===== config.mk =====
export PLATFORM = asap7
export DESIGN_NAME = perceptron_predictor
export DESIGN_NICKNAME = d
export VERILOG_FILES = /design/src/rtl/perceptron_pkg.sv /design/src/rtl/perceptron_row_update.sv /design/src/rtl/perceptron_predictor.sv
export SDC_FILE = /design/constraint.sdc
export NUM_CORES = 2
export LEC_CHECK = 0
export BUFFER_PORTS_ARGS = -buffer_cell BUFx2_ASAP7_75t_R
export CORE_MARGIN = 2
export CORE_UTILIZATION = 40
export CORNER = BC
export DETAILED_ROUTE_END_ITERATION = 10
export SYNTH_ARGS = -nofsm -noshare
export SYNTH_HDL_FRONTEND = slang
export SYNTH_SLANG_ARGS = --single-unit

===== constraint.sdc =====
# times in ps, capacitances in fF
create_clock -name clk -period 2870 [get_ports clk]
set_input_delay 430.5 -clock clk [delete_from_list [all_inputs] [get_ports clk]]
set_output_delay 430.5 -clock clk [all_outputs]
set_load 5 [all_outputs]

===== src/rtl/perceptron_pkg.sv =====
// Shared types, sizes and helpers for the perceptron branch predictor.
package perceptron_pkg;

    localparam int unsigned PC_WIDTH     = 8;
    localparam int unsigned HISTORY      = 4;
    localparam int unsigned WEIGHT_WIDTH = 6;
    localparam int unsigned TABLE_DEPTH  = 32;
    localparam int unsigned INDEX_WIDTH  = $clog2(TABLE_DEPTH);
    localparam int unsigned THETA        = 21;
    localparam int unsigned SUM_WIDTH    = WEIGHT_WIDTH + 4;
    localparam int unsigned CNT_WIDTH    = 16;
    localparam int unsigned ROW_WIDTH    = WEIGHT_WIDTH * (HISTORY + 1);

    typedef logic signed [WEIGHT_WIDTH-1:0] weight_t;
    typedef logic signed [SUM_WIDTH-1:0]    sum_t;

    localparam weight_t W_MAX   = weight_t'((2 ** (WEIGHT_WIDTH - 1)) - 1);
    localparam weight_t W_MIN   = weight_t'(-(2 ** (WEIGHT_WIDTH - 1)));
    localparam sum_t    THETA_S = sum_t'(THETA);

    // One perceptron row: bias plus one weight per history bit.
    typedef struct packed {
        logic [WEIGHT_WIDTH-1:0]              bias;
        logic [HISTORY-1:0][WEIGHT_WIDTH-1:0] w;
    } row_t;

    typedef enum logic [1:0] {
        IDLE   = 2'd0,
        ACCEPT = 2'd1,
        WRITE  = 2'd2
    } state_t;

    typedef struct packed {
        logic [PC_WIDTH-1:0] pc;
        logic                taken;
        logic                pred;
        logic [SUM_WIDTH-1:0] sum;
        logic [HISTORY-1:0]  hist;
    } train_req_t;

    // Step a weight by +1/-1, sticking at the signed range limits.
    function automatic weight_t sat_add(input weight_t w, input logic inc);
        if (inc) begin
            return (w == W_MAX) ? w : weight_t'(w + weight_t'(1));
        end
        return (w == W_MIN) ? w : weight_t'(w - weight_t'(1));
    endfunction

    // Train on a mispredict or when the sum magnitude is within the threshold.
    function automatic logic needs_train(input train_req_t r);
        sum_t s;
        s = sum_t'(r.sum);
        return (r.pred != r.taken) || ((s <= THETA_S) && (s >= -THETA_S));
    endfunction

endpackage


===== src/rtl/perceptron_row_update.sv =====
// Combinational training step: saturated row after one outcome under one history.
module perceptron_row_update
    import perceptron_pkg::*;
(
    input  logic [ROW_WIDTH-1:0] row,
    input  logic [HISTORY-1:0]   hist,
    input  logic                 taken,
    output logic [ROW_WIDTH-1:0] row_next_c
);

    row_t row_in;
    row_t row_out;

    assign row_in = row_t'(row);

    // Weight moves toward agreement: up when outcome matches the history bit.
    always_comb begin
        row_out      = row_in;
        row_out.bias = sat_add(weight_t'(row_in.bias), taken);
        for (int i = 0; i < HISTORY; i++) begin
            row_out.w[i] = sat_add(weight_t'(row_in.w[i]), taken == hist[i]);
        end
    end

    assign row_next_c = ROW_WIDTH'(row_out);

endmodule


===== src/rtl/perceptron_predictor.sv =====
// Perceptron branch direction predictor with 2-cycle training and 1-entry pending buffer.
// Optional statistics counters are built when PERCEPTRON_STATS_EN is defined.
module perceptron_predictor
    import perceptron_pkg::*;
(
    input  logic                 clk,
    input  logic                 reset,
    input  logic [PC_WIDTH-1:0]  fetch_pc,
    output logic                 predict_taken,
    output logic [SUM_WIDTH-1:0] predict_sum,
    output logic [HISTORY-1:0]   predict_hist,
    input  logic                 train_valid,
    input  logic [PC_WIDTH-1:0]  train_pc,
    input  logic                 train_taken,
    input  logic                 train_pred,
    input  logic [SUM_WIDTH-1:0] train_sum,
    input  logic [HISTORY-1:0]   train_hist,
    output logic                 busy,
    output logic                 drop_pulse,
    output logic [CNT_WIDTH-1:0] mispredict_cnt,
    output logic [CNT_WIDTH-1:0] train_cnt
);

    row_t               table_q [TABLE_DEPTH];
    logic [HISTORY-1:0] ghr_q;
    state_t             state_q, state_d;
    train_req_t         req_q, req_d, pend_q, pend_d, in_req;
    logic               pend_valid_q, pend_valid_d;
    row_t               upd_row_q;
    row_t               acc_row;
    logic [ROW_WIDTH-1:0] upd_row_c;
    logic               busy_q, drop_q, drop_c, wr_en_c;
    row_t               fetch_row;
    sum_t               sum_c;
    logic               unused_bits;

    assign unused_bits = ^fetch_pc[PC_WIDTH-1:INDEX_WIDTH];

    // Dot product of the fetched row with the +/-1 history vector.
    always_comb begin
        fetch_row = table_q[fetch_pc[INDEX_WIDTH-1:0]];
        sum_c     = sum_t'(weight_t'(fetch_row.bias));
        for (int i = 0; i < HISTORY; i++) begin
            if (ghr_q[i]) begin
                sum_c = sum_t'(sum_c + sum_t'(weight_t'(fetch_row.w[i])));
            end else begin
                sum_c = sum_t'(sum_c - sum_t'(weight_t'(fetch_row.w[i])));
            end
        end
    end

    assign predict_sum   = SUM_WIDTH'(sum_c);
    assign predict_taken = ~sum_c[SUM_WIDTH-1];
    assign predict_hist  = ghr_q;

    assign in_req = '{pc: train_pc, taken: train_taken, pred: train_pred,
                      sum: train_sum, hist: train_hist};

    assign acc_row = table_q[req_q.pc[INDEX_WIDTH-1:0]];

    perceptron_row_update u_row_update (
        .row        (ROW_WIDTH'(acc_row)),
        .hist       (req_q.hist),
        .taken      (req_q.taken),
        .row_next_c (upd_row_c)
    );

    // Next-state, request hand-off and pending/drop decisions.
    always_comb begin
        state_d      = state_q;
        req_d        = req_q;
        pend_d       = pend_q;
        pend_valid_d = pend_valid_q;
        drop_c       = 1'b0;
        wr_en_c      = 1'b0;
        unique case (state_q)
            IDLE: begin
                if (pend_valid_q) begin
                    req_d        = pend_q;
                    state_d      = ACCEPT;
                    pend_valid_d = train_valid;
                    if (train_valid) begin
                        pend_d = in_req;
                    end
                end else if (train_valid) begin
                    req_d   = in_req;
                    state_d = ACCEPT;
                end
            end
            ACCEPT: begin
                state_d = needs_train(req_q) ? WRITE : IDLE;
            end
            WRITE: begin
                wr_en_c = 1'b1;
                if (pend_valid_q) begin
                    req_d        = pend_q;
                    pend_valid_d = 1'b0;
                    state_d      = ACCEPT;
                end else begin
                    state_d = IDLE;
                end
            end
            default: state_d = IDLE;
        endcase
        if (train_valid && (state_q != IDLE)) begin
            if (pend_valid_q) begin
                drop_c = 1'b1;
            end else begin
                pend_d       = in_req;
                pend_valid_d = 1'b1;
            end
        end
    end

    always_ff @(posedge clk or posedge reset) begin
        if (reset) begin
            state_q      <= IDLE;
            req_q        <= '0;
            pend_q       <= '0;
            pend_valid_q <= 1'b0;
            upd_row_q    <= '0;
            ghr_q        <= '0;
            busy_q       <= 1'b0;
            drop_q       <= 1'b0;
        end else begin
            state_q      <= state_d;
            req_q        <= req_d;
            pend_q       <= pend_d;
            pend_valid_q <= pend_valid_d;
            busy_q       <= (state_d != IDLE);
            drop_q       <= drop_c;
            if (state_q == ACCEPT) begin
                upd_row_q <= row_t'(upd_row_c);
            end
            // History shifts in resolution order, even for dropped requests.
            if (train_valid) begin
                ghr_q <= {ghr_q[HISTORY-2:0], train_taken};
            end
        end
    end

    always_ff @(posedge clk or posedge reset) begin
        if (reset) begin
            for (int i = 0; i < TABLE_DEPTH; i++) begin
                table_q[i] <= '0;
            end
        end else if (wr_en_c) begin
            table_q[req_q.pc[INDEX_WIDTH-1:0]] <= upd_row_q;
        end
    end

    assign busy       = busy_q;
    assign drop_pulse = drop_q;

`ifdef PERCEPTRON_STATS_EN
    logic [CNT_WIDTH-1:0] train_cnt_q, mispredict_cnt_q;

    always_ff @(posedge clk or posedge reset) begin
        if (reset) begin
            train_cnt_q      <= '0;
            mispredict_cnt_q <= '0;
        end else if (train_valid && !drop_c) begin
            train_cnt_q <= CNT_WIDTH'(train_cnt_q + CNT_WIDTH'(1));
            if (train_pred != train_taken) begin
                mispredict_cnt_q <= CNT_WIDTH'(mispredict_cnt_q + CNT_WIDTH'(1));
            end
        end
    end

    assign train_cnt      = train_cnt_q;
    assign mispredict_cnt = mispredict_cnt_q;
`else
    assign train_cnt      = '0;
    assign mispredict_cnt = '0;
`endif

endmodule

==> results.md <==
* Post-placement setup slack at about 1100 ps
* I/O pin count at 84
* Post-CTS Setup Repair Bufs at 0
* Post-cts sizing count at 0
* Final HPWL from detailed placement at ~17000 µm
* Row Count at 185
* Hold EP: table_q[4]
* Final core utilization at 42.4%
* Number of synthesized register bits at around 1.0k
* Peak supply drop at 1510 µV
* Pwr per Cell Area at 3340 mW/mm²
* Startpoint Class: input port
* Clock sink count at 1041
* Worst r2r dst: upd_row_q[23]
* Post-Route WL at 31800 µm
* CTS Root Cell: BUFx16f
* HP Class: flip-flop to flip-flop
* Worst EP required at 2440 ps
* DR vias at 80.5k
* Routability cong. at 0.578
* Share of layout cells above drive strength 1 at 24.8%
* Leakage at 556 nW
* Largest net degree at the start of global routing at between 100 and 150
* Layout Skew at 10.8 ps
* M4 wire length at 4470 µm
* Final setup margin at 1080 ps
* Relative slew slack at -18.6%
* Via/cell ratio at 9.06
* Die Width at 54.3 µm
* Area grow syn2layout at 5.05%
* Setup TNS Final at 0 ps
* Number of global-route vias before repair at 67.2k
* Largest area contributor in the netlist: DFFASRHQNx1
* Dpl cells at 8779
* Port-buffer cells at 45
* Gr usage total at 12.4%
* Unrepaired setup endpoints after global routing: no
* Hold Slack at between 30 and 40 ps
* Post-Syn Instances at approximately 7.8k
* Distinct cells, synth at 45
* Drt pass-1 iters at 5
* Final Power at 3.55 mW
* R2R depth at 11
* CTS buffer count at between 50 and 60
* Vert. Die Dim at 54.3 µm
* Post-Syn Area at between 0.001 and 0.0015 mm²
* CP Max Fanout at 106
* Final hold viol count at 0
* Warnings, synthesis at 1
* Post-synth top area share at 39.0%
* Crit path DAT at about 1400 ps
* Reg2Reg Launch Point: req_q[17]
* Die Area at 0.00294 mm²
* Post-Place Cell Area at 0.00103 mm²
* Ys flop type: DFFASRHQNx1
* # diodes at 0
* Hold Path Stages at 1
* Fmax at 559 MHz
* Register area share after synthesis at 39.0%
* Post-synth top cells: NAND2x1, DFFASRHQNx1, OA211x2
* WL M2 at 11100 µm
* CTS clk-pin slew, worst paths at 14 ps
* Grt ovf at 0
* Clk Latency, worst-skew pair at 83 ps
* Cell with the most instances after synthesis: NAND2x1
* CP Capture Type: output pin
* Initial drt markers at around 2.4k
* Average wire per standard cell at about 3.6 µm
* Final net count at approximately 8.3k
* Final instance area at 0.00106 mm²
* Slew @ Worst Pin at 380 ps
* Post-route ant nets at 0
* Fin cells at 8884
* Starting density of the core at 40.3%
* Synth async-reset ratio at 100%
* Remaining DRCs at 0
* Min Tclk post-route at 1790 ps
* Clk buf depth at 3
* Hold wc startpoint: table_q[4]
* CP Class: input port to output pin
* Avg Cell Area, Syn at approximately 0.13 µm²
* Max Cap Viol at 0
* First-pass GRT wire length at 44500 µm
* # hold bufs at CTS at 0
* Largest cells by area after synthesis: DFFASRHQNx1, OA211x2, NAND2x1
* Fin. max-slew vios at 102
* Core area at 0.00251 mm²
* Fin crit share at 62.4%
* # setup viols final at 0
* M3 routed WL at 15600 µm
* Setup slack, reg-to-reg at around 2200 ps
* # H-tree levels at 2
* Outcome: finished, violations left
* CTS tree: done
* Failing checks: slew limit
cells by family (layout without fill, tap and decap cells):
| logic type | Yosys count | after routing | share of synthesized area, % |
|---|---|---|---|
| adder cells (fa/ha/maj) | 22 | 22 | 0.437 |
| XOR/XNOR | 54 | 54 | 0.863 |
| AND/OR/NAND/NOR | 2156 | 2156 | 18.9 |
| buffers and inverters | 1640 | 1080 | 9.77 |
| flip-flops | 1041 | 1041 | 39.0 |
| other | 2 | 1073 | 0.00866 |
| AO/OA/AOI/OAI | 2901 | 2901 | 31.0 |
state kept, by name, summed over array words and instances, names as in the netlist:
signal / cells
busy: 1
drop_pulse: 1
pend_q: 21
pend_valid_q: 1
predict_hist: 4
req_q: 21
state_q: 2
table_q: 960
upd_row_q: 30
per-layer routing:
metal  vias up  GRT usage [%]  share of wire (%)
M1       26569              -                  -
M2       46798           29.7                 35
M3        6732           25.6                 49
M4         372           3.25                 14
M5           4           1.66                1.9
M6           0              0              0.019
M7           -              0                  0
report_power, final:
group / internal (mW) / switching [mW] / total, mW
combinational: 0.912 / 1.00 / 1.91
clock: 0.320 / 0.211 / 0.531
sequential: 0.810 / 0.293 / 1.10
placed cells by master (no fill, tap or decap), drive strengths merged:
cell type     n
AND2         29
TIELO        32
AND4         12
AOI21       594
AO22          2
NAND2      1046
NOR2        181
OA31         10
AOI211        5
AO33          8
NAND3         3
AND5          5
OR5           4
OA211       885
XOR2         15
FA           21
OAI22         4
OR3         162
AO32         35
OR2          27
XNOR2        39
OA21        729
BUF         257
OAI21        19
MAJ           1
AO21        588
INV         823
AOI22         4
NOR3          5
AO31          2
AND3        614
TIEHI      1041
AO222         1
AO211         3
DFFASRHQN  1041
OR4          68
AO221        12
how the worst max path moves through the flow:
stage	end	startpoint
after global routing	predict_sum[7]	fetch_pc[1]
after floorplan	busy	reset
after CTS	predict_sum[7]	fetch_pc[1]
final	predict_sum[7]	fetch_pc[1]
after global placement	predict_sum[7]	fetch_pc[1]
after detailed placement	predict_sum[7]	fetch_pc[1]
worst max-delay path, stage by stage:
cell     delay [ps]
BUFx8            21
BUFx3            63
BUFx6f           52
OA211x2          55
OR3x1            21
AO33x2           34
OR4x1            42
NAND2x1          14
XNOR2x2          30
FAx1             34
INVx1            18
FAx1             83
FAx1             47
FAx1             19
INVx1            15
FAx1             53
FAx1             73
FAx1             31
INVx1            17
FAx1             25
FAx1             35
BUFx2            24
final cells by class:
| class | instances | area (µm²) |
|---|---|---|
| Clock buffer | 91 | 30.6 |
| Multi-Input combinational cell | 5133 | 520 |
| Timing Repair Buffer | 166 | 16.0 |
| Sequential cell | 1041 | 395 |
| Clock inverter | 14 | 1.24 |
| Tie cell | 1073 | 46.9 |
| Inverter | 809 | 35.6 |
| Fill cell | 12488 | 1440 |
| Tap cell | 557 | 16.2 |
(Power assumes the default switching activity.)
